This run uses the ASAP7 PDK with modified .lib files. The gates' delay, capacitance and power values were changed, so the results differ from those of the original ASAP7. The other PDK files (.lef, .gds, wire RC) are unchanged.

### src/rtl/coldstorage_pkg.sv
// Shared definitions for the cold-storage controller: ASCII command set,
// command parser state encoding and byte classification helpers.
package coldstorage_pkg;

   localparam logic [7:0] CMD_TMAX = 8'h54;  // 'T'
   localparam logic [7:0] CMD_TMIN = 8'h74;  // 't'
   localparam logic [7:0] CMD_HMAX = 8'h48;  // 'H'
   localparam logic [7:0] CMD_HMIN = 8'h68;  // 'h'
   localparam logic [7:0] CMD_FAN  = 8'h46;  // 'F'
   localparam logic [7:0] CMD_HUM  = 8'h66;  // 'f'
   localparam logic [7:0] ASC_LF   = 8'h0A;
   localparam logic [7:0] ASC_CR   = 8'h0D;
   localparam logic [7:0] ASC_0    = 8'h30;

   typedef enum logic [1:0] {
      IDLE,
      GOT_CMD,
      GOT_D0,
      GOT_D1
   } parser_state_t;

   function automatic logic is_cmd(input logic [7:0] b);
      return (b == CMD_TMAX) || (b == CMD_TMIN) || (b == CMD_HMAX) ||
             (b == CMD_HMIN) || (b == CMD_FAN)  || (b == CMD_HUM);
   endfunction

   function automatic logic is_digit(input logic [7:0] b);
      return (b >= ASC_0) && (b <= (ASC_0 + 8'd9));
   endfunction

   function automatic logic is_term(input logic [7:0] b);
      return (b == ASC_LF) || (b == ASC_CR);
   endfunction

endpackage

### src/rtl/uart_cmd_parser_if.sv
// Byte stream from the UART receiver plus the decoded command outputs.
interface uart_cmd_parser_if #(
   parameter int unsigned ERR_CNT_W = 8
);
   logic [7:0]           rx_data;
   logic                 rx_valid;
   logic [7:0]           chr_cmd;
   logic [7:0]           chr_val0;
   logic [7:0]           chr_val1;
   logic [6:0]           val_bin;
   logic                 rx_msg_done;
   logic                 frame_err;
   logic [ERR_CNT_W-1:0] err_cnt;

   modport master (
      output rx_data, rx_valid,
      input  chr_cmd, chr_val0, chr_val1, val_bin, rx_msg_done, frame_err, err_cnt
   );

   modport slave (
      input  rx_data, rx_valid,
      output chr_cmd, chr_val0, chr_val1, val_bin, rx_msg_done, frame_err, err_cnt
   );
endinterface

### src/rtl/timeout_timer.sv
// Free-running gap counter: clears on clr, counts while en, and pulses
// expire combinationally on the last count of the window.
module timeout_timer #(
   parameter int unsigned CYCLES = 5_000_000,
   parameter int unsigned W      = (CYCLES > 1) ? $clog2(CYCLES) : 1
) (
   input  logic clk,
   input  logic rst_n,
   input  logic clr,
   input  logic en,
   output logic expire
);
   localparam logic [W-1:0] LAST = W'(CYCLES - 1);

   logic [W-1:0] cnt;

   // clr has priority so a byte landing on the expiry cycle never times out
   assign expire = en && !clr && (cnt == LAST);

   always_ff @(posedge clk or negedge rst_n) begin
      if (!rst_n)               cnt <= '0;
      else if (clr || expire)   cnt <= '0;
      else if (en)              cnt <= cnt + 1'b1;
   end
endmodule

### src/rtl/uart_cmd_parser.sv
// Assembles CMD,D0,D1,TERM frames from the UART byte stream, commits good
// frames to the output registers and flags malformed or stalled ones.
module uart_cmd_parser
   import coldstorage_pkg::*;
#(
   parameter int unsigned CLK_FREQ_HZ = 100_000_000,
   parameter int unsigned TIMEOUT_MS  = 50,
   parameter int unsigned ERR_CNT_W   = 8
) (
   input logic               clk,
   input logic               rst_n,
   uart_cmd_parser_if.slave  bus
);
   localparam int unsigned          TIMEOUT_CYC = CLK_FREQ_HZ / 1000 * TIMEOUT_MS;
   localparam logic [ERR_CNT_W-1:0] ERR_MAX     = '1;

   parser_state_t state, state_nxt;
   logic [7:0]    sh_cmd, sh_d0, sh_d1;
   logic          ld_cmd, ld_d0, ld_d1, commit, err, bad, expire;
   logic          tmr_clr, tmr_en;
   logic [7:0]    b;

   assign b       = bus.rx_data;
   assign tmr_clr = bus.rx_valid || (state == IDLE);
   assign tmr_en  = (state != IDLE);

   timeout_timer #(.CYCLES(TIMEOUT_CYC)) u_tmr (
      .clk    (clk),
      .rst_n  (rst_n),
      .clr    (tmr_clr),
      .en     (tmr_en),
      .expire (expire)
   );

   always_ff @(posedge clk or negedge rst_n) begin
      if (!rst_n) state <= IDLE;
      else        state <= state_nxt;
   end

   always_comb begin
      state_nxt = state;
      ld_cmd    = 1'b0;
      ld_d0     = 1'b0;
      ld_d1     = 1'b0;
      commit    = 1'b0;
      err       = 1'b0;
      bad       = 1'b0;
      if (bus.rx_valid) begin
         case (state)
            IDLE: begin
               if (is_cmd(b)) begin
                  state_nxt = GOT_CMD;
                  ld_cmd    = 1'b1;
               end
            end
            GOT_CMD: begin
               if (is_digit(b)) begin
                  state_nxt = GOT_D0;
                  ld_d0     = 1'b1;
               end else bad = 1'b1;
            end
            GOT_D0: begin
               if (is_digit(b)) begin
                  state_nxt = GOT_D1;
                  ld_d1     = 1'b1;
               end else bad = 1'b1;
            end
            GOT_D1: begin
               if (is_term(b)) begin
                  state_nxt = IDLE;
                  commit    = 1'b1;
               end else bad = 1'b1;
            end
            default: state_nxt = IDLE;
         endcase
         // A command byte inside a broken frame starts a fresh one
         if (bad) begin
            err = 1'b1;
            if (is_cmd(b)) begin
               state_nxt = GOT_CMD;
               ld_cmd    = 1'b1;
            end else begin
               state_nxt = IDLE;
            end
         end
      end else if (expire) begin
         err       = 1'b1;
         state_nxt = IDLE;
      end
   end

   always_ff @(posedge clk or negedge rst_n) begin
      if (!rst_n) begin
         sh_cmd <= 8'h00;
         sh_d0  <= 8'h00;
         sh_d1  <= 8'h00;
      end else begin
         if (ld_cmd) sh_cmd <= b;
         if (ld_d0)  sh_d0  <= b;
         if (ld_d1)  sh_d1  <= b;
      end
   end

   always_ff @(posedge clk or negedge rst_n) begin
      if (!rst_n) begin
         bus.chr_cmd     <= 8'h00;
         bus.chr_val0    <= 8'h00;
         bus.chr_val1    <= 8'h00;
         bus.val_bin     <= 7'd0;
         bus.rx_msg_done <= 1'b0;
         bus.frame_err   <= 1'b0;
         bus.err_cnt     <= '0;
      end else begin
         bus.rx_msg_done <= commit;
         bus.frame_err   <= err;
         if (commit) begin
            bus.chr_cmd  <= sh_cmd;
            bus.chr_val0 <= sh_d0;
            bus.chr_val1 <= sh_d1;
            // low nibble of an ASCII digit is its value
            bus.val_bin  <= 7'(sh_d0[3:0]) * 7'd10 + 7'(sh_d1[3:0]);
         end
         if (err && (bus.err_cnt != ERR_MAX)) bus.err_cnt <= bus.err_cnt + 1'b1;
      end
   end
endmodule

### src/flat_wrapper.sv
// flat-port wrapper written by rule: the top's interface ports become plain ports
module uart_cmd_parser_flat import coldstorage_pkg::*;
#(
   parameter int unsigned CLK_FREQ_HZ = 100_000_000,
   parameter int unsigned TIMEOUT_MS  = 50,
   parameter int unsigned ERR_CNT_W   = 8
)
  (clk, rst_n, bus_rx_data, bus_rx_valid, bus_chr_cmd, bus_chr_val0, bus_chr_val1, bus_val_bin, bus_rx_msg_done, bus_frame_err, bus_err_cnt);
  uart_cmd_parser_if #(.ERR_CNT_W(ERR_CNT_W)) bus_i ();
  input logic clk;
  input logic rst_n;
  input wire logic [$bits(bus_i.rx_data)-1:0] bus_rx_data;
  input wire logic [$bits(bus_i.rx_valid)-1:0] bus_rx_valid;
  output wire logic [$bits(bus_i.chr_cmd)-1:0] bus_chr_cmd;
  output wire logic [$bits(bus_i.chr_val0)-1:0] bus_chr_val0;
  output wire logic [$bits(bus_i.chr_val1)-1:0] bus_chr_val1;
  output wire logic [$bits(bus_i.val_bin)-1:0] bus_val_bin;
  output wire logic [$bits(bus_i.rx_msg_done)-1:0] bus_rx_msg_done;
  output wire logic [$bits(bus_i.frame_err)-1:0] bus_frame_err;
  output wire logic [$bits(bus_i.err_cnt)-1:0] bus_err_cnt;
  assign bus_i.rx_data = bus_rx_data;
  assign bus_i.rx_valid = bus_rx_valid;
  assign bus_chr_cmd = bus_i.chr_cmd;
  assign bus_chr_val0 = bus_i.chr_val0;
  assign bus_chr_val1 = bus_i.chr_val1;
  assign bus_val_bin = bus_i.val_bin;
  assign bus_rx_msg_done = bus_i.rx_msg_done;
  assign bus_frame_err = bus_i.frame_err;
  assign bus_err_cnt = bus_i.err_cnt;
  uart_cmd_parser #(.CLK_FREQ_HZ(CLK_FREQ_HZ), .TIMEOUT_MS(TIMEOUT_MS), .ERR_CNT_W(ERR_CNT_W)) u_core (.clk(clk), .rst_n(rst_n), .bus(bus_i));
endmodule
### config.mk
export PLATFORM = asap7
export DESIGN_NAME = uart_cmd_parser_flat
export DESIGN_NICKNAME = d
export VERILOG_FILES = /design/src/rtl/coldstorage_pkg.sv /design/src/rtl/uart_cmd_parser_if.sv /design/src/rtl/timeout_timer.sv /design/src/rtl/uart_cmd_parser.sv /design/src/flat_wrapper.sv
export SDC_FILE = /design/constraint.sdc
export NUM_CORES = 1
export LEC_CHECK = 0
export BUFFER_PORTS_ARGS = -buffer_cell BUFx2_ASAP7_75t_R
export CAP_MARGIN = 15
export CORE_ASPECT_RATIO = 0.9
export CORE_UTILIZATION = 59
export CORNER = TC
export CTS_BUF_LIST = BUFx16f_ASAP7_75t_R
export DETAILED_ROUTE_END_ITERATION = 12
export PLACE_DENSITY = 0.81
export SYNTH_ARGS = -nofsm -noshare
export SYNTH_HDL_FRONTEND = slang
export SYNTH_HIERARCHICAL = 1
export SYNTH_MINIMUM_KEEP_SIZE = 0
export SYNTH_SLANG_ARGS = --single-unit
export TC_NLDM_LIB_FILES = /design/modified/asap7sc7p5t_AO_RVT_TT_nldm_211120.lib /design/modified/asap7sc7p5t_INVBUF_RVT_TT_nldm_220122.lib /design/modified/asap7sc7p5t_OA_RVT_TT_nldm_211120.lib /design/modified/asap7sc7p5t_SIMPLE_RVT_TT_nldm_211120.lib /design/modified/asap7sc7p5t_SEQ_RVT_TT_nldm_220123.lib
export TNS_END_PERCENT = 1
### constraint.sdc
# times in ps, capacitances in fF
create_clock -name clk -period 580 [get_ports clk]
set_input_delay 58 -clock clk [delete_from_list [all_inputs] [get_ports clk]]
set_output_delay 58 -clock clk [all_outputs]
set_load 1 [all_outputs]
### asap7_excerpts/config.mk
# From asap7/config.mk (excerpt)
# The design's config.mk overrides what is set with ?=.
export DONT_USE_CELLS          = *x1p*_ASAP7* *xp*_ASAP7*
export DONT_USE_CELLS          += SDF* ICG*
export IO_PLACER_H             ?= M4
export IO_PLACER_V             ?= M5
export PLACE_DENSITY ?= 0.60
export MIN_ROUTING_LAYER       ?= M2
export MIN_CLK_ROUTING_LAYER   ?= M4
export MAX_ROUTING_LAYER       ?= M7
### asap7_excerpts/tech.lef
# From asap7/lef/asap7_tech_1x_201209.lef (excerpt)
LAYER M1
  TYPE ROUTING ;
  DIRECTION VERTICAL ;
  PITCH 0.036 ;
  WIDTH 0.018 ;
END M1
LAYER M2
  TYPE ROUTING ;
  DIRECTION HORIZONTAL ;
  WIDTH 0.018 ;
  PITCH 0.045 0.036 ;
END M2
LAYER M3
  TYPE ROUTING ;
  DIRECTION VERTICAL ;
  PITCH 0.036 ;
  WIDTH 0.018 ;
END M3
LAYER M4
  TYPE ROUTING ;
  DIRECTION HORIZONTAL ;
  PITCH 0.048 ;
  WIDTH 0.024 ;
END M4
LAYER M5
  TYPE ROUTING ;
  DIRECTION VERTICAL ;
  PITCH 0.048 ;
  WIDTH 0.024 ;
END M5
LAYER M6
  TYPE ROUTING ;
  DIRECTION HORIZONTAL ;
  PITCH 0.064 ;
  WIDTH 0.032 ;
END M6
LAYER M7
  TYPE ROUTING ;
  DIRECTION VERTICAL ;
  PITCH 0.064 ;
  WIDTH 0.032 ;
  TYPE ROUTING ;
  DIRECTION VERTICAL ;
END M7
# From asap7/lef/asap7sc7p5t_28_R_1x_220121a.lef (excerpt)
SITE asap7sc7p5t
  CLASS CORE ;
  SIZE 0.054 BY 0.270 ;
END asap7sc7p5t
### asap7_excerpts/setRC.tcl
# From asap7/setRC.tcl (excerpt)
# Resistance in kohm and capacitance in fF, per um of wire. Final timing uses extracted values instead.
set_layer_rc -layer M2 -resistance 4.62311E-02 -capacitance 1.84542E-01
set_layer_rc -layer M3 -resistance 3.63251E-02 -capacitance 1.53955E-01
set_layer_rc -layer M4 -resistance 2.03083E-02 -capacitance 1.89434E-01
set_layer_rc -layer M5 -resistance 1.93005E-02 -capacitance 1.71593E-01
set_layer_rc -layer M6 -resistance 1.18619E-02 -capacitance 1.76146E-01
set_layer_rc -layer M7 -resistance 1.25311E-02 -capacitance 1.47030E-01
set_wire_rc -signal -resistance 3.23151E-02 -capacitance 1.73323E-01
set_wire_rc -clock -resistance 5.13971E-02 -capacitance 1.44549E-01
### asap7_excerpts/modified/cells.lib
/* modified .lib: these are not the original PDK's values */
/* Excerpt of the modified library that the flow read. It holds, for a selection of cell families,
   the type with the most instances after synthesis (run 1). Some cells of the worst setup path
   after synthesis (run 1) are included. Some of that path's arcs have their delay table, with only
   the index points near the path's slews and loads. Of an arc's conditions, only those that set its
   delay on the path are kept. Further tables are examples, with their first few index points only.
   All files have the units and conditions of the first. Other cells, attributes and tables are
   omitted. */
/* /design/modified/asap7sc7p5t_AO_RVT_TT_nldm_211120.lib (modified) */
library (asap7sc7p5t_AO_RVT_TT_nldm_211120) {
  delay_model : table_lookup;
  capacitive_load_unit (1,ff);
  leakage_power_unit : "1pW";
  time_unit : "1ps";
  voltage_unit : "1V";
  input_threshold_pct_fall : 50;
  input_threshold_pct_rise : 50;
  nom_voltage : 0.7;
  output_threshold_pct_fall : 50;
  output_threshold_pct_rise : 50;
  slew_lower_threshold_pct_fall : 10;
  slew_lower_threshold_pct_rise : 10;
  slew_upper_threshold_pct_fall : 90;
  slew_upper_threshold_pct_rise : 90;
  lu_table_template (delay_template_7x7_x1) {
    variable_1 : input_net_transition;
    variable_2 : total_output_net_capacitance;
  }
  cell (AO21x1_ASAP7_75t_R) {
    area : 0.08748;
    leakage_power () {
      value : 75.2265;
    }
    pin (Y) {
      direction : output;
      function : "(A1 * A2) + (B)";
      max_capacitance : 46.08;
      timing () {
        related_pin : "A1";
        timing_sense : positive_unate;
        timing_type : combinational;
        cell_rise (delay_template_7x7_x1) {
          index_1 ("5, 10, 20");
          index_2 ("0.72, 1.44");
          values ( \
            "20.1942, 24.1578", \
            "21.536, 25.4977", \
            "24.0008, 27.9667" \
          );
        }
      }
    }
    pin (A1) {
      direction : input;
      capacitance : 0.66167;
    }
    pin (A2) {
      direction : input;
      capacitance : 0.678324;
    }
    pin (B) {
      direction : input;
      capacitance : 0.679177;
    }
  }
}
/* /design/modified/asap7sc7p5t_INVBUF_RVT_TT_nldm_220122.lib (modified) */
library (asap7sc7p5t_INVBUF_RVT_TT_nldm_211120) {
  lu_table_template (delay_template_7x7_x1) {
    variable_1 : input_net_transition;
    variable_2 : total_output_net_capacitance;
  }
  cell (BUFx2_ASAP7_75t_R) {
    area : 0.0729;
    leakage_power () {
      value : 117.326;
    }
    pin (Y) {
      direction : output;
      function : "A";
      max_capacitance : 92.16;
    }
    pin (A) {
      direction : input;
      capacitance : 0.582364;
    }
  }
  cell (BUFx3_ASAP7_75t_R) {
    area : 0.08748;
    pin (Y) {
      direction : output;
      function : "A";
      max_capacitance : 92.16;
      timing () {
        related_pin : "A";
        timing_sense : positive_unate;
        timing_type : combinational;
        cell_rise (delay_template_7x7_x1) {
          index_1 ("5, 10, 20");
          index_2 ("5.76, 11.52, 23.04");
          values ( \
            "23.9411, 32.5258, 49.2818", \
            "25.8568, 34.4512, 51.1952", \
            "29.3875, 37.8897, 54.6398" \
          );
        }
      }
    }
    pin (A) {
      direction : input;
      capacitance : 0.686253;
    }
  }
  cell (INVx1_ASAP7_75t_R) {
    area : 0.04374;
    leakage_power () {
      value : 27.1142;
    }
    pin (Y) {
      direction : output;
      function : "!A";
      max_capacitance : 46.08;
      timing () {
        related_pin : "A";
        timing_sense : negative_unate;
        timing_type : combinational;
        cell_rise (delay_template_7x7_x1) {
          index_1 ("5, 10, 20");
          index_2 ("0.72, 1.44");
          values ( \
            "5.94015, 8.46348", \
            "7.48145, 9.98967", \
            "9.97015, 13.131" \
          );
        }
      }
    }
    pin (A) {
      direction : input;
      capacitance : 0.588932;
    }
  }
}
/* /design/modified/asap7sc7p5t_OA_RVT_TT_nldm_211120.lib (modified) */
library (asap7sc7p5t_OA_RVT_TT_nldm_211120) {
  lu_table_template (delay_template_7x7_x1) {
    variable_1 : input_net_transition;
    variable_2 : total_output_net_capacitance;
  }
  power_lut_template (power_template_7x7_x1) {
    variable_1 : input_transition_time;
    variable_2 : total_output_net_capacitance;
  }
  cell (OA21x2_ASAP7_75t_R) {
    area : 0.10206;
    leakage_power () {
      value : 96.0239;
    }
    pin (Y) {
      direction : output;
      function : "(A1 * B) + (A2 * B)";
      max_capacitance : 92.16;
      timing () {
        related_pin : "A1";
        timing_sense : positive_unate;
        timing_type : combinational;
        cell_rise (delay_template_7x7_x1) {
          index_1 ("5, 10");
          index_2 ("1.44, 2.88");
          values ( \
            "29.4489, 34.5978", \
            "31.5722, 36.7177" \
          );
        }
      }
      internal_power () {
        related_pin : "B";
        when : "(!A1 * A2)";
        rise_power (power_template_7x7_x1) {
          index_1 ("5, 10");
          index_2 ("1.44, 2.88");
          values ( \
            "0.267746, 0.280685", \
            "0.262038, 0.274587" \
          );
        }
      }
    }
    pin (A1) {
      direction : input;
      capacitance : 0.75437;
    }
    pin (A2) {
      direction : input;
      capacitance : 0.795452;
    }
    pin (B) {
      direction : input;
      capacitance : 0.778809;
    }
  }
}
/* /design/modified/asap7sc7p5t_SIMPLE_RVT_TT_nldm_211120.lib (modified) */
library (asap7sc7p5t_SIMPLE_RVT_TT_nldm_211120) {
  lu_table_template (delay_template_7x7_x1) {
    variable_1 : input_net_transition;
    variable_2 : total_output_net_capacitance;
  }
  power_lut_template (power_template_7x7_x1) {
    variable_1 : input_transition_time;
    variable_2 : total_output_net_capacitance;
  }
  cell (AND3x1_ASAP7_75t_R) {
    area : 0.08748;
    leakage_power () {
      value : 68.5168;
    }
    pin (Y) {
      direction : output;
      function : "(A * B * C)";
      max_capacitance : 46.08;
    }
    pin (A) {
      direction : input;
      capacitance : 0.731296;
    }
    pin (B) {
      direction : input;
      capacitance : 0.685739;
    }
    pin (C) {
      direction : input;
      capacitance : 0.68484;
    }
  }
  cell (AND4x1_ASAP7_75t_R) {
    area : 0.10206;
    pin (Y) {
      direction : output;
      function : "(A * B * C * D)";
      max_capacitance : 46.08;
      timing () {
        related_pin : "A";
        timing_sense : positive_unate;
        timing_type : combinational;
        cell_rise (delay_template_7x7_x1) {
          index_1 ("10, 20, 40");
          index_2 ("0.72, 1.44, 2.88");
          values ( \
            "23.1407, 26.646, 32.4841", \
            "25.3424, 28.8143, 34.6757", \
            "29.6902, 33.2149, 39.0807" \
          );
        }
      }
    }
    pin (A) {
      direction : input;
      capacitance : 0.737329;
    }
    pin (B) {
      direction : input;
      capacitance : 0.685126;
    }
    pin (C) {
      direction : input;
      capacitance : 0.681137;
    }
    pin (D) {
      direction : input;
      capacitance : 0.704046;
    }
  }
  cell (FAx1_ASAP7_75t_R) {
    area : 0.20412;
    leakage_power () {
      value : 161.264;
    }
    pin (CON) {
      direction : output;
      function : "(!A * !B) + (!A * !CI) + (!B * !CI)";
      max_capacitance : 46.08;
      timing () {
        related_pin : "A";
        timing_sense : negative_unate;
        timing_type : combinational;
        cell_rise (delay_template_7x7_x1) {
          index_1 ("5, 10");
          index_2 ("0.72, 1.44, 2.88");
          values ( \
            "17.875, 23.1185, 33.5483", \
            "19.3639, 24.6575, 35.0744" \
          );
        }
      }
    }
    pin (SN) {
      direction : output;
      function : "(A * B * !CI) + (A * !B * CI) + (!A * B * CI) + (!A * !B * !CI)";
      max_capacitance : 46.08;
    }
    pin (A) {
      direction : input;
      capacitance : 1.6808;
    }
    pin (B) {
      direction : input;
      capacitance : 1.83697;
    }
    pin (CI) {
      direction : input;
      capacitance : 1.3749;
    }
  }
  cell (NAND2x1_ASAP7_75t_R) {
    area : 0.08748;
    leakage_power () {
      value : 70.2513;
    }
    pin (Y) {
      direction : output;
      function : "(!A) + (!B)";
      max_capacitance : 46.08;
      timing () {
        related_pin : "A";
        timing_sense : negative_unate;
        timing_type : combinational;
        cell_rise (delay_template_7x7_x1) {
          index_1 ("5, 10, 20");
          index_2 ("0.72, 1.44");
          values ( \
            "15.4619, 19.8785", \
            "18.0178, 22.5795", \
            "23.4685, 27.9442" \
          );
        }
      }
      internal_power () {
        related_pin : "B";
        rise_power (power_template_7x7_x1) {
          index_1 ("5, 10");
          index_2 ("0.72, 1.44");
          values ( \
            "0.172567, 0.179431", \
            "0.165778, 0.171156" \
          );
        }
      }
    }
    pin (A) {
      direction : input;
      capacitance : 1.28724;
    }
    pin (B) {
      direction : input;
      capacitance : 1.28743;
    }
  }
  cell (NOR2x1_ASAP7_75t_R) {
    area : 0.08748;
    leakage_power () {
      value : 80.4215;
    }
    pin (Y) {
      direction : output;
      function : "(!A * !B)";
      max_capacitance : 46.08;
    }
    pin (A) {
      direction : input;
      capacitance : 1.00136;
    }
    pin (B) {
      direction : input;
      capacitance : 1.01718;
    }
  }
  cell (NOR3x1_ASAP7_75t_R) {
    area : 0.16038;
    pin (Y) {
      direction : output;
      function : "(!A * !B * !C)";
      max_capacitance : 46.08;
      timing () {
        related_pin : "A";
        timing_sense : negative_unate;
        timing_type : combinational;
        cell_rise (delay_template_7x7_x1) {
          index_1 ("20, 40, 80, 160");
          index_2 ("0.72, 1.44");
          values ( \
            "14.972, 19.0682", \
            "18.7074, 23.7964", \
            "23.0839, 30.0431", \
            "28.3437, 37.5067" \
          );
        }
      }
    }
    pin (A) {
      direction : input;
      capacitance : 1.31584;
    }
    pin (B) {
      direction : input;
      capacitance : 1.27821;
    }
    pin (C) {
      direction : input;
      capacitance : 1.2352;
    }
  }
  cell (OR3x1_ASAP7_75t_R) {
    area : 0.08748;
    leakage_power () {
      value : 90.8836;
    }
    pin (Y) {
      direction : output;
      function : "(A) + (B) + (C)";
      max_capacitance : 46.08;
    }
    pin (A) {
      direction : input;
      capacitance : 0.798537;
    }
    pin (B) {
      direction : input;
      capacitance : 0.746634;
    }
    pin (C) {
      direction : input;
      capacitance : 0.74702;
    }
  }
  cell (OR5x1_ASAP7_75t_R) {
    area : 0.11664;
    pin (Y) {
      direction : output;
      function : "(A) + (B) + (C) + (D) + (E)";
      max_capacitance : 46.08;
      timing () {
        related_pin : "C";
        timing_sense : positive_unate;
        timing_type : combinational;
        cell_fall (delay_template_7x7_x1) {
          index_1 ("40, 80");
          index_2 ("0.72, 1.44");
          values ( \
            "76.034, 82.9669", \
            "85.7297, 92.8772" \
          );
        }
      }
    }
    pin (A) {
      direction : input;
      capacitance : 0.697492;
    }
    pin (B) {
      direction : input;
      capacitance : 0.63405;
    }
    pin (C) {
      direction : input;
      capacitance : 0.631808;
    }
    pin (D) {
      direction : input;
      capacitance : 0.632659;
    }
    pin (E) {
      direction : input;
      capacitance : 0.683024;
    }
  }
  cell (TIEHIx1_ASAP7_75t_R) {
    area : 0.04374;
    leakage_power () {
      value : 1.02589;
    }
    pin (H) {
      direction : output;
      function : "1";
    }
  }
  cell (XNOR2x1_ASAP7_75t_R) {
    area : 0.17496;
    pin (Y) {
      direction : output;
      function : "(A * B) + (!A * !B)";
      max_capacitance : 46.08;
      timing () {
        related_pin : "B";
        timing_sense : positive_unate;
        timing_type : combinational;
        when : "A";
        cell_rise (delay_template_7x7_x1) {
          index_1 ("10, 20, 40");
          index_2 ("0.72, 1.44, 2.88");
          values ( \
            "26.8694, 29.5916, 34.2434", \
            "29.9057, 32.5633, 37.229", \
            "34.7957, 37.5699, 42.3793" \
          );
        }
      }
    }
    pin (A) {
      direction : input;
      capacitance : 1.50436;
    }
    pin (B) {
      direction : input;
      capacitance : 1.50119;
    }
  }
  cell (XNOR2x2_ASAP7_75t_R) {
    area : 0.16038;
    leakage_power () {
      value : 125.365;
    }
    pin (Y) {
      direction : output;
      function : "(A * B) + (!A * !B)";
      max_capacitance : 92.16;
    }
    pin (A) {
      direction : input;
      capacitance : 0.962928;
    }
    pin (B) {
      direction : input;
      capacitance : 0.930945;
    }
  }
}
/* /design/modified/asap7sc7p5t_SEQ_RVT_TT_nldm_220123.lib (modified) */
library (asap7sc7p5t_SEQ_RVT_TT_nldm_220123) {
  lu_table_template (delay_template_7x7) {
    variable_1 : input_net_transition;
    variable_2 : total_output_net_capacitance;
  }
  power_lut_template (passive_power_template_7x1) {
    variable_1 : input_transition_time;
  }
  cell (DFFASRHQNx1_ASAP7_75t_R) {
    area : 0.37908;
    leakage_power () {
      value : 233.73;
    }
    pin (QN) {
      direction : output;
      function : "IQN";
      max_capacitance : 46.08;
      timing () {
        related_pin : "CLK";
        timing_sense : non_unate;
        timing_type : rising_edge;
        cell_fall (delay_template_7x7) {
          index_1 ("5, 10");
          index_2 ("2.88, 5.76");
          values ( \
            "69.2326, 83.0647", \
            "71.0138, 84.8457" \
          );
        }
      }
    }
    pin (CLK) {
      direction : input;
      capacitance : 0.486044;
      internal_power () {
        when : "(!D * !RESETN * !SETN * !QN)";
        rise_power (passive_power_template_7x1) {
          index_1 ("5, 10");
          values ( \
            "0.296386, 0.29316" \
          );
        }
      }
    }
    pin (D) {
      direction : input;
      capacitance : 0.589763;
    }
    pin (RESETN) {
      direction : input;
      capacitance : 0.776779;
    }
    pin (SETN) {
      direction : input;
      capacitance : 1.13342;
    }
    ff (IQN,IQNN) {
      clear : "!SETN";
      clocked_on : "CLK";
      next_state : "!D";
      preset : "!RESETN";
    }
  }
}
# results with the modified .lib
# Use of the excerpt's cells after synthesis (run 1)

Cells by type:

| cell                          | count | total area (um2) |
|---|---|---|
| DFFASRHQNx1                   | 89    | 33.738 |
| INVx1                         | 64    | 2.799 |
| NAND2x1                       | 46    | 4.024 |
| OA21x2                        | 34    | 3.470 |
| OR3x1                         | 26    | 2.274 |
| NOR2x1                        | 19    | 1.662 |
| BUFx2                         | 16    | 1.166 |
| AND3x1                        | 15    | 1.312 |
| AO21x1                        | 14    | 1.225 |
| OR5x1                         | 8     | 0.933 |
| XNOR2x2                       | 6     | 0.962 |
| BUFx3                         | 5     | 0.437 |
| XNOR2x1                       | 4     | 0.700 |
| AND4x1                        | 4     | 0.408 |
| FAx1                          | 2     | 0.408 |
| NOR3x1                        | 2     | 0.321 |
| TIEHIx1                       | 2     | 0.087 |
| types not in the excerpt (17) | 88    | 10.046 |
| total                         | 444   | 65.974 |

# Cell delays on the worst setup path before layout (run 1)

OpenSTA, ideal clock, no wires.

Path type: register to register
Launch clock arrival: 0.0 ps

Arc by arc:

| cell        | timing arc | edge in and out | input slew (ps) | fanout | load (fF) | cell delay (ps) |
|---|---|---|---|---|---|---|
| DFFASRHQNx1 | CLK -> QN  | rise -> fall    | 0.0             | 5      | 4.57      | 75.6 |
| OR5x1       | C -> Y     | fall -> fall    | 50.4            | 2      | 1.43      | 85.4 |
| OR5x1       | D -> Y     | fall -> fall    | 33.2            | 2      | 2.51      | 91.4 |
| NOR3x1      | A -> Y     | fall -> rise    | 44.1            | 2      | 1.29      | 23.3 |
| OR2x2       | B -> Y     | rise -> rise    | 31.6            | 2      | 1.40      | 39.6 |
| AND4x1      | A -> Y     | rise -> rise    | 17.3            | 1      | 0.69      | 24.6 |
| BUFx3       | A -> Y     | rise -> rise    | 12.8            | 9      | 7.95      | 30.1 |
| AND4x1      | C -> Y     | rise -> rise    | 29.8            | 1      | 1.49      | 31.9 |
| XNOR2x1     | B -> Y     | rise -> rise    | 18.4            | 1      | 0.59      | 28.9 |

Arrival time: 430.9 ps
Data required time: 553.0 ps
Path slack: 122.1 ps

# results with the modified .lib
==> run_results.csv, run 1 <==
group,metric,value,unit
run_status,run_status,"finished, final reports clean",
placed_design,port-buffer-count,51,
yosys,post-synth-top-count-cell,"DFFASRHQNx1",
placed_design,placed_cells,634,
setup_path,max_stage_delay,95,ps
setup_path,crit_path_max_fanout,9,
final_layout,regArea,33.7,um^2
floorplanning,ioPinCount,52,
route,drt-m2-wl,411,um
floorplanning,rows,36,
setup_path,cp_num_buf_inv,0,
setup_path,worst_r2r_path_depth,7,
sta,relSlewSlack,33.2,%
clock_tree,root_buffer,"BUFx16f",
sta,timing.fmax,2030,MHz
sta,tightest_slew,214,ps
sta,setup_viol,0,
setup_path,crit_arrival,522,ps
route,route.m4.wl,131,um
route,postRouteWirelength,1160,um
placed_design,gp_congestion,0.551,
final_layout,drive_gt1_share,26.0,%
clock_tree,clk_pin_slew_worst_paths,13,ps
clock_tree,clk_latency,54,ps
clock_tree,cts_buffers,9,
job,cap_viol_max_count,0,
yosys,yosys-top-cells-count,"DFFASRHQNx1, INVx1, NAND2x1",
power_and_ir_drop,peakVddDrop,0.00709,V
setup_path,crit_top_cell,"OR5x1",
setup_path,required,609,ps
clock_tree,cts.sinks,89,
setup_path,path_depth,7,
final_layout,final_nets,586,
route,num_vias,4438,
global_route,grt_pass1_vias,4058,
sta,setup_tns,0,ps
sta,hold_viol,0,
yosys,netlist_area,66.0,um^2
setup_path,critPathKind,"reg2reg",
floorplanning,dieHeight,12.0,um
yosys,synthArstFlopShare,100,%
global_route,grt_max_degree,52,
yosys,avgSynthCellArea,0.149,um^2
sta,slew_viol_final,0,
route,post_drt_wl_per_cell,1.79,um
yosys,synthFlopType,"DFFASRHQNx1",
route,drt_first_pass_iters,3,
global_route,overflow,0,
route,drt_iter0_drc,118,
final_layout,final_util,72.4,%
sta,fin_crit_sh,84.9,%
final_layout,diodes,0,
setup_path,worstSetupEndpointType,"flop",
route,vias_per_cell,6.83,
yosys,yosysWarnings,34,
placed_design,dp_hpwl,810,um
global_route,grt_usage,9.21,%
clock_tree,h-tree-depth,3,
power_and_ir_drop,power_density,7850,nW/um^2
setup_path,critPathTopFamily,"simple AND/OR/NAND/NOR gates",
final_layout,area_growth,18.1,%
floorplanning,start_util,61.3,%
sta,rsz0062_at_grt,"no",
sta,hold_ws,27.3,ps
yosys,synth_top_area_cell,"DFFASRHQNx1",
final_layout,fillers,559,
final_layout,final_cell_count_no_fill,650,
floorplanning,die_w,13.1,um
route,ant_nets,0,
yosys,synth_area_leaders,"DFFASRHQNx1, NAND2x1, OA21x2, INVx1, OR3x1",
setup_path,slowest_stage,"OR5x1",
setup_path,worstPathCellList,"OR5x1, OR5x1, NOR3x1, OR2x2, AND4x1, AND3x2, XNOR2x1",
yosys,synth_seq_cells,89,
yosys,synthCells,444,
clock_tree,clock_path_buffers,2,
sta,fin_skew,4.31,ps
route,drc,0,
sta,period_needed,492,ps
setup_path,crit_path_start_kind,"flop",
yosys,synth_top_area_share,51.1,%
final_layout,multi_input_area,27.5,um^2
floorplanning,dieArea,158,um^2
global_route,grt_pass1_wl,1930,um
worst_hold_path,hold_class,"in2async",
yosys,ys_seq_area_share,51.1,%
clock_tree,cts_hold_buf,0,
floorplanning,core_area,108,um^2
power_and_ir_drop,power_leakage,0.0432,uW
yosys,ys_types,34,
route,wl_m3,575,um
clock_tree,cts_tree,"built",
clock_tree,ctsResizeCount,0,
clock_tree,postCtsSetupRepairBufs,0,
## area by class of cell
type | instances | share of cell area, %
Sequential cell | 89 | 43.3
Multi-Input combinational cell | 266 | 35.2
Timing Repair Buffer | 54 | 5.13
Tie cell | 89 | 5.00
Clock buffer | 11 | 4.53
Inverter | 64 | 3.59
Tap cell | 72 | 2.69
Clock inverter | 5 | 0.524
## report_power, final
part | switching (uW) | total [uW] | internal [uW]
Sequential | 28.4 | 202 | 174
Combinational | 62.4 | 137 | 75.1
Clock | 80.9 | 272 | 191
Total | 172 | 612 | 440
## path summary, 6_finish.rpt
check | end | from | slack [ps]
setup / recovery | u_core/bus.err_cnt[4]$_DFFE_PN0P_ | u_core/u_tmr/cnt[0]$_DFFE_PN0P_ | 88
hold / removal | u_core/bus.chr_val0[1]$_DFFE_PN0P_ | rst_n | 27
setup reg to reg | u_core/bus.err_cnt[4]$_DFFE_PN0P_ | u_core/u_tmr/cnt[0]$_DFFE_PN0P_ | 88
hold reg to reg | u_core/bus.val_bin[5]$_DFFE_PN0P_ | u_core/bus.val_bin[5]$_DFFE_PN0P_ | 65
max in group asynchronous | u_core/bus.chr_cmd[3]$_DFFE_PN0P_ | rst_n | 408
min in group clk | u_core/sh_cmd[5]$_DFFE_PN0P_ | bus_rx_data[5] | 41
## sequential cells by signal, indices dropped and copies added, names as in the netlist
name and cells:
u_core/u_tmr/cnt 23, u_core/bus.chr_cmd 8, u_core/bus.chr_val0 8, u_core/bus.chr_val1 8
u_core/bus.err_cnt 8, u_core/sh_cmd 8, u_core/sh_d0 8, u_core/sh_d1 8
u_core/bus.val_bin 6, u_core/state 2, u_core/bus.frame_err 1, u_core/bus.rx_msg_done 1
## layer usage
layer	part of all wire, %	GRT usage, %
M2	35	21.0
M3	49	18.2
M4	11	2.66
M5	4.0	3.43
M6	0	0
M7	0	0
## metrics by stage
step                      setup slack (ps)  cell area, um^2  total power (uW)
after global placement                 101             74.0               338
after CTS                             86.7             77.9               612
after global routing                  78.1             77.9               624
after detailed placement              94.6             74.0               341
after floorplan                        122             69.8               324
final                                 87.6             77.9               612
## placed cells by master, fill, tap and decap left out, types with 2 or more instances in the layout
cell,netlist,routed
AND2x2,12,12
NOR3x1,2,2
OAI21x1,19,19
OA21x2,34,34
FAx1,2,2
DFFASRHQNx1,89,89
INVx1,64,64
AND3x2,2,2
BUFx2,16,50
OR3x1,26,26
NOR2x1,19,19
OR2x2,11,11
XNOR2x1,4,4
XOR2x2,5,5
OA211x2,6,6
OR5x1,8,8
OR4x1,18,18
AOI21x1,5,5
XNOR2x2,6,6
TIEHIx1,2,89
AND3x1,15,15
BUFx16f,0,11
AND4x1,4,4
AO21x1,14,14
INVx2,0,2
NAND2x1,46,46
BUFx3,5,4
## logic make-up (layout without fill, tap and decap cells)
kind of cell | after synthesis | after routing | share of synthesized area (%)
AOI/OAI and AO/OA | 83 | 83 | 13.9
adders and majority gates | 3 | 3 | 0.818
xor gates and xnor gates | 15 | 15 | 3.73
other | 2 | 89 | 0.133
buffers and inverters | 87 | 134 | 7.12
DFF | 89 | 89 | 51.1
and+or+nand+nor | 165 | 165 | 23.1
(Power assumes the default switching activity.)
==> run 2, diff against run 1 <==
--- a/config.mk
+++ b/config.mk
@@ -8,11 +8,11 @@
 export BUFFER_PORTS_ARGS = -buffer_cell BUFx2_ASAP7_75t_R
 export CAP_MARGIN = 15
 export CORE_ASPECT_RATIO = 0.9
-export CORE_UTILIZATION = 59
+export CORE_UTILIZATION = 54
 export CORNER = TC
 export CTS_BUF_LIST = BUFx16f_ASAP7_75t_R
 export DETAILED_ROUTE_END_ITERATION = 12
-export PLACE_DENSITY = 0.81
+export PLACE_DENSITY = 0.79
 export SYNTH_ARGS = -nofsm -noshare
 export SYNTH_HDL_FRONTEND = slang
 export SYNTH_HIERARCHICAL = 1
==> constraint.sdc (replaced) <==
# times in ps, capacitances in fF
create_clock -name clk -period 450 [get_ports clk]
set_input_delay 45 -clock clk [delete_from_list [all_inputs] [get_ports clk]]
set_output_delay 45 -clock clk [all_outputs]
set_load 1 [all_outputs]
# results with the modified .lib
==> run 2 against run 1 <==
Sequential share of layout area down 1.2 points. Final cell count up 4.8%. Hold slack worse by 15 ps. First-iteration DRC count down 27%. Clock-buffer cell count down 1. Total power up 27%. Largest power group unchanged. Combinational power up 45%. Largest cell class unchanged. Flip-flop and latch count unchanged. Maximum frequency up 13%. Critical endpoint is now u_core/bus.err_cnt[5]$_DFFE_PN0P_.
==> run_results.csv, run 2 (synthesis results as in run 1) <==
group,metric,value,unit
setup_path,worst_r2r_path_depth,7,
final_layout,final_cell_count_no_fill,681,
setup_path,worstSetupEndpointType,"flop",
worst_hold_path,hold_class,"in2async",
clock_tree,cts.sinks,89,
clock_tree,clk_pin_slew_worst_paths,13,ps
setup_path,startpoint,"u_core/u_tmr/cnt[2]$_DFFE_PN0P_",
global_route,grt_pass1_wl,1930,um
floorplanning,die_w,13.7,um
power_and_ir_drop,power_density,9690,nW/um^2
floorplanning,dieHeight,12.5,um
clock_tree,h-tree-depth,3,
placed_design,gp_congestion,0.517,
sta,relSlewSlack,50.5,%
sta,timing.fmax,2290,MHz
setup_path,path_depth,7,
clock_tree,cts_tree,"built",
run_status,run_status,"finished, final reports clean",
setup_path,max_stage_delay,86,ps
clock_tree,root_buffer,"BUFx16f",
final_layout,final_nets,613,
final_layout,diodes,0,
power_and_ir_drop,peakVddDrop,0.00330,V
final_layout,largest_reg_flops,23,
final_layout,area_growth,21.6,%
setup_path,critPathKind,"reg2reg",
global_route,grt_pass1_vias,4073,
setup_path,worstPathCellList,"OR5x1, OR5x1, NOR3x1, OR2x2, AND4x2, AND4x1, XNOR2x1",
final_layout,regMostFlops,"u_core/u_tmr/cnt",
setup_path,crit_path_max_fanout,8,
sta,setup_viol,0,
global_route,grt_usage,8.99,%
global_route,grt_busiest_layer,"M2",
floorplanning,start_util,55.4,%
sta,hold_viol,0,
route,drt_first_pass_iters,4,
global_route,overflow,0,
placed_design,dp_hpwl,863,um
placed_design,placed_cells,665,
placed_design,place_worst_setup_slack,5.99,ps
clock_tree,clock_path_buffers,2,
final_layout,final_cell_mix,"DFFASRHQNx1, TIEHIx1, INVx1",
clock_tree,cts_buffers,9,
sta,fin_crit_sh,97.1,%
power_and_ir_drop,power_leakage,0.0473,uW
route,ant_nets,0,
sta,tightest_slew,158,ps
floorplanning,core_area,119,um^2
floorplanning,ioPinCount,52,
setup_path,crit_path_start_kind,"flop",
setup_path,required,478,ps
setup_path,slowest_stage,"OR5x1",
sta,fin_skew,4.65,ps
sta,setup_tns,0,ps
global_route,m2_usage,21.3,%
final_layout,fillers,621,
setup_path,crit_arrival,465,ps
route,drt_iter0_drc,86,
sta,rsz0062_at_grt,"no",
final_layout,drive_gt1_share,29.4,%
route,postRouteWirelength,1170,um
setup_path,cp_num_buf_inv,0,
floorplanning,rows,38,
placed_design,port-buffer-count,51,
setup_path,crit_top_cell,"OR5x1",
setup_path,r2r-start,"u_core/u_tmr/cnt[2]$_DFFE_PN0P_",
setup_path,critPathTopFamily,"simple AND/OR/NAND/NOR gates",
global_route,gr-usage-m4,2.96,%
route,drc,0,
route,vias_per_cell,6.58,
sta,slew_viol_final,0,
sta,period_needed,437,ps
sta,worst_slack,13.1,ps
floorplanning,dieArea,170,um^2
global_route,grt_max_degree,51,
global_route,grtUsagem3,16.9,%
clock_tree,clk_latency,55,ps
route,num_vias,4482,
job,cap_viol_max_count,0,
route,post_drt_wl_per_cell,1.72,um
[run 2: final cells by class]
cell class / count / area, um^2 / share of cell area [%]
tap: 76 / 2.22 / 2.76
sequential: 89 / 33.7 / 42.1
clock inverter: 6 / 0.423 / 0.527
multi-input combinational: 266 / 27.5 / 34.2
inverter: 64 / 2.80 / 3.49
timing repair buffer: 81 / 6.47 / 8.07
tie: 89 / 3.89 / 4.85
clock buffer: 10 / 3.21 / 4.00
[run 2: metal layers]
| metal | vias to the layer above | wire length, um |
|---|---|---|
| M3 | 287 | 558 |
| M6 | 0 | 0 |
| M1 | 1674 | - |
| M2 | 2484 | 431 |
| M4 | 37 | 139 |
| M5 | 0 | 40 |
| M7 | - | 0 |
[run 2: worst paths after layout]
| path | to | slack [ps] |
|---|---|---|
| worst max-delay path | u_core/bus.err_cnt[5]$_DFFE_PN0P_ | 13 |
| worst min-delay path | u_core/sh_d1[6]$_DFFE_PN0P_ | 12 |
| worst max register to register | u_core/bus.err_cnt[5]$_DFFE_PN0P_ | 13 |
| worst min register to register | u_core/bus.val_bin[5]$_DFFE_PN0P_ | 64 |
| max in group asynchronous | u_core/bus.err_cnt[5]$_DFFE_PN0P_ | 325 |
| min in group clk | u_core/sh_cmd[5]$_DFFE_PN0P_ | 28 |
[run 2: what timing repair did]
item / CTS / global route
endpoints found under the setup margin: 0 / 6
resized for setup: 0 / 1
hold buffers: 0 / 0
setup buffers: 0 / 0
hold endpoints to repair: 0 / 0
[run 2: power breakdown]
| part | leakage (uW) | total, uW | switching [uW] | internal [uW] |
|---|---|---|---|---|
| logic | 0.0308 | 199 | 89.5 | 110 |
| clock network | 0.00463 | 326 | 101 | 224 |
| registers | 0.0119 | 252 | 28.5 | 224 |
| total | 0.0473 | 777 | 219 | 558 |
[run 2: metrics by stage]
stage	power (uW)	hold WS (ps)	cell area (um^2)	utilization, %
after floorplan	418	23.2	69.8	-
after global placement	452	63.7	76.6	64.3
after detailed placement	455	64.7	76.6	64.3
after CTS	779	10.5	80.2	67.3
after global routing	797	11.8	80.2	67.3
final	777	12.0	80.2	67.3
==> run 3, diff against run 2 <==
--- a/config.mk
+++ b/config.mk
@@ -8,11 +8,12 @@
 export BUFFER_PORTS_ARGS = -buffer_cell BUFx2_ASAP7_75t_R
 export CAP_MARGIN = 15
 export CORE_ASPECT_RATIO = 0.9
-export CORE_UTILIZATION = 54
+export CORE_MARGIN = 1.5
+export CORE_UTILIZATION = 60
 export CORNER = TC
 export CTS_BUF_LIST = BUFx16f_ASAP7_75t_R
 export DETAILED_ROUTE_END_ITERATION = 12
-export PLACE_DENSITY = 0.79
+export PLACE_DENSITY = 0.83
 export SYNTH_ARGS = -nofsm -noshare
 export SYNTH_HDL_FRONTEND = slang
 export SYNTH_HIERARCHICAL = 1
==> constraint.sdc (replaced) <==
# times in ps, capacitances in fF
create_clock -name clk -period 520 [get_ports clk]
set_input_delay 52 -clock clk [delete_from_list [all_inputs] [get_ports clk]]
set_output_delay 52 -clock clk [all_outputs]
set_load 1 [all_outputs]
# results with the modified .lib
==> run 3 against run 2 <==
Sequential share of layout area rose by 0.91 points. Worst setup slack improved by 24 ps. Routed wire length fell by 0.77%. Critical endpoint is now u_core/bus.err_cnt[4]$_DFFE_PN0P_.
==> run_results.csv, run 3 (synthesis results as in run 1) <==
group,metric,value,unit
final_layout,final_nets,592,
sta,period_needed,483,ps
setup_path,worstPathCellList,"OR5x1, OR5x1, NOR3x1, OR2x2, AND4x1, AND3x2, XNOR2x1",
setup_path,r2r-start,"u_core/u_tmr/cnt[3]$_DFFE_PN0P_",
final_layout,largest_reg_flops,23,
floorplanning,dieArea,182,um^2
route,drt_iter0_drc,101,
sta,relSlewSlack,28.3,%
floorplanning,dieHeight,12.9,um
clock_tree,root_buffer,"BUFx16f",
route,vias_per_cell,6.71,
clock_tree,h-tree-depth,3,
final_layout,final_area,78.5,um^2
floorplanning,start_util,61.6,%
clock_tree,clock_path_buffers,2,
clock_tree,cts_hold_buf,0,
floorplanning,rows,36,
route,postRouteWirelength,1160,um
sta,fin_crit_sh,92.8,%
global_route,overflow,0,
final_layout,regMostFlops,"u_core/u_tmr/cnt",
global_route,grt_pass1_wl,1950,um
setup_path,required,550,ps
clock_tree,postCtsSetupRepairBufs,0,
floorplanning,die_w,14.1,um
setup_path,crit_path_start_kind,"flop",
final_layout,final_cell_mix,"DFFASRHQNx1, TIEHIx1, INVx1",
power_and_ir_drop,power_leakage,0.0436,uW
placed_design,placed_cells,640,
clock_tree,cts_tree,"built",
sta,timing.fmax,2070,MHz
setup_path,worstSetupEndpointType,"flop",
clock_tree,ctsResizeCount,0,
setup_path,critPathKind,"reg2reg",
setup_path,crit_path_max_fanout,9,
sta,rsz0062_at_grt,"no",
clock_tree,cts_buffers,9,
global_route,grt_pass1_vias,4089,
setup_path,crit_arrival,512,ps
floorplanning,ioPinCount,52,
setup_path,max_stage_delay,94,ps
placed_design,dp_hpwl,846,um
route,num_vias,4405,
run_status,run_status,"finished, final reports clean",
placed_design,gp_congestion,0.531,
job,cap_viol_max_count,0,
clock_tree,cts.sinks,89,
setup_path,cp_num_buf_inv,0,
sta,fin_skew,4.05,ps
route,drc,0,
setup_path,startpoint,"u_core/u_tmr/cnt[3]$_DFFE_PN0P_",
global_route,grt_usage,8.12,%
power_and_ir_drop,power_density,8340,nW/um^2
sta,slew_viol_final,0,
setup_path,critPathTopFamily,"simple AND/OR/NAND/NOR gates",
route,drt_first_pass_iters,4,
sta,hold_viol,0,
power_and_ir_drop,peakVddDrop,0.00470,V
final_layout,fillers,511,
final_layout,diodes,0,
setup_path,rrSetupSlack,37,ps
sta,setup_viol,0,
clock_tree,clk_pin_slew_worst_paths,14,ps
power_and_ir_drop,finalPower,655,uW
sta,setup_tns,0,ps
worst_hold_path,hold_class,"in2async",
setup_path,regToRegEndpoint,"u_core/bus.err_cnt[4]$_DFFE_PN0P_",
route,post_drt_wl_per_cell,1.77,um
setup_path,worst_r2r_path_depth,7,
clock_tree,clk_latency,54,ps
setup_path,path_depth,7,
sta,tightest_slew,229,ps
placed_design,port-buffer-count,51,
global_route,grt_max_degree,62,
setup_path,crit_top_cell,"OR5x1",
final_layout,final_cell_count_no_fill,656,
setup_path,endpoint,"u_core/bus.err_cnt[4]$_DFFE_PN0P_",
final_layout,area_growth,19.0,%
setup_path,slowest_stage,"OR5x1",
placed_design,dpl_cell_area,74.6,um^2
floorplanning,core_area,107,um^2
route,ant_nets,0,
final_layout,drive_gt1_share,26.5,%
[run 3: changes by cell type in the layout (fill, tap and decap cells not counted)]
cell and change:
AND4x1 +1, INVx2 -4, BUFx3 -20, BUFx16f -1, AND4x2 -1, INVx6 -1
BUFx6f -1, INVx1 +1, CKINVDCx5p33 +2, INVx5 +3
[run 3: worst min path at each step]
stage,endpoint,slack (ps),cells after the start
after floorplan,u_core/bus.chr_cmd[0]$_DFFE_PN0P_,30,0
after detailed placement,u_core/bus.val_bin[5]$_DFFE_PN0P_,64,1
final,u_core/bus.err_cnt[5]$_DFFE_PN0P_,26,1
after CTS,u_core/sh_cmd[5]$_DFFE_PN0P_,32,2
after global placement,u_core/bus.val_bin[5]$_DFFE_PN0P_,63,1
after global routing,u_core/sh_cmd[5]$_DFFE_PN0P_,33,2
[run 3: layout make-up]
| class | instances | area, um^2 | area share (%) |
|---|---|---|---|
| well taps | 72 | 2.10 | 2.67 |
| repair buffers | 60 | 4.58 | 5.83 |
| tie cells | 89 | 3.89 | 4.96 |
| multi-input cells | 266 | 27.5 | 35.0 |
| flip-flops and latches | 89 | 33.7 | 43.0 |
| clock buffers | 9 | 2.89 | 3.68 |
| clock inverters | 7 | 1.06 | 1.36 |
| inverters | 64 | 2.80 | 3.57 |
[run 3: routing by layer]
metal | routed length [um] | GRT usage (%)
M7 | 0 | 0
M6 | 0 | 0
M5 | 27 | 2.07
M4 | 132 | 2.67
M3 | 559 | 15.8
M2 | 441 | 19.5
[run 3: through the flow]
stage	hold WS, ps	utilization, %	worst slack, ps
after floorplan	30.2	-	62.1
after global placement	63.5	69.6	45.9
after CTS	32.2	73.3	38.6
final	26.3	73.3	37.3
after global routing	32.9	73.3	25.2
after detailed placement	64.2	69.6	40.0
[run 3: power breakdown]
part | total [uW] | internal [uW] | switching (uW)
Sequential | 219 | 193 | 26.0
Combinational | 161 | 87.4 | 73.8
Clock | 274 | 181 | 93.4
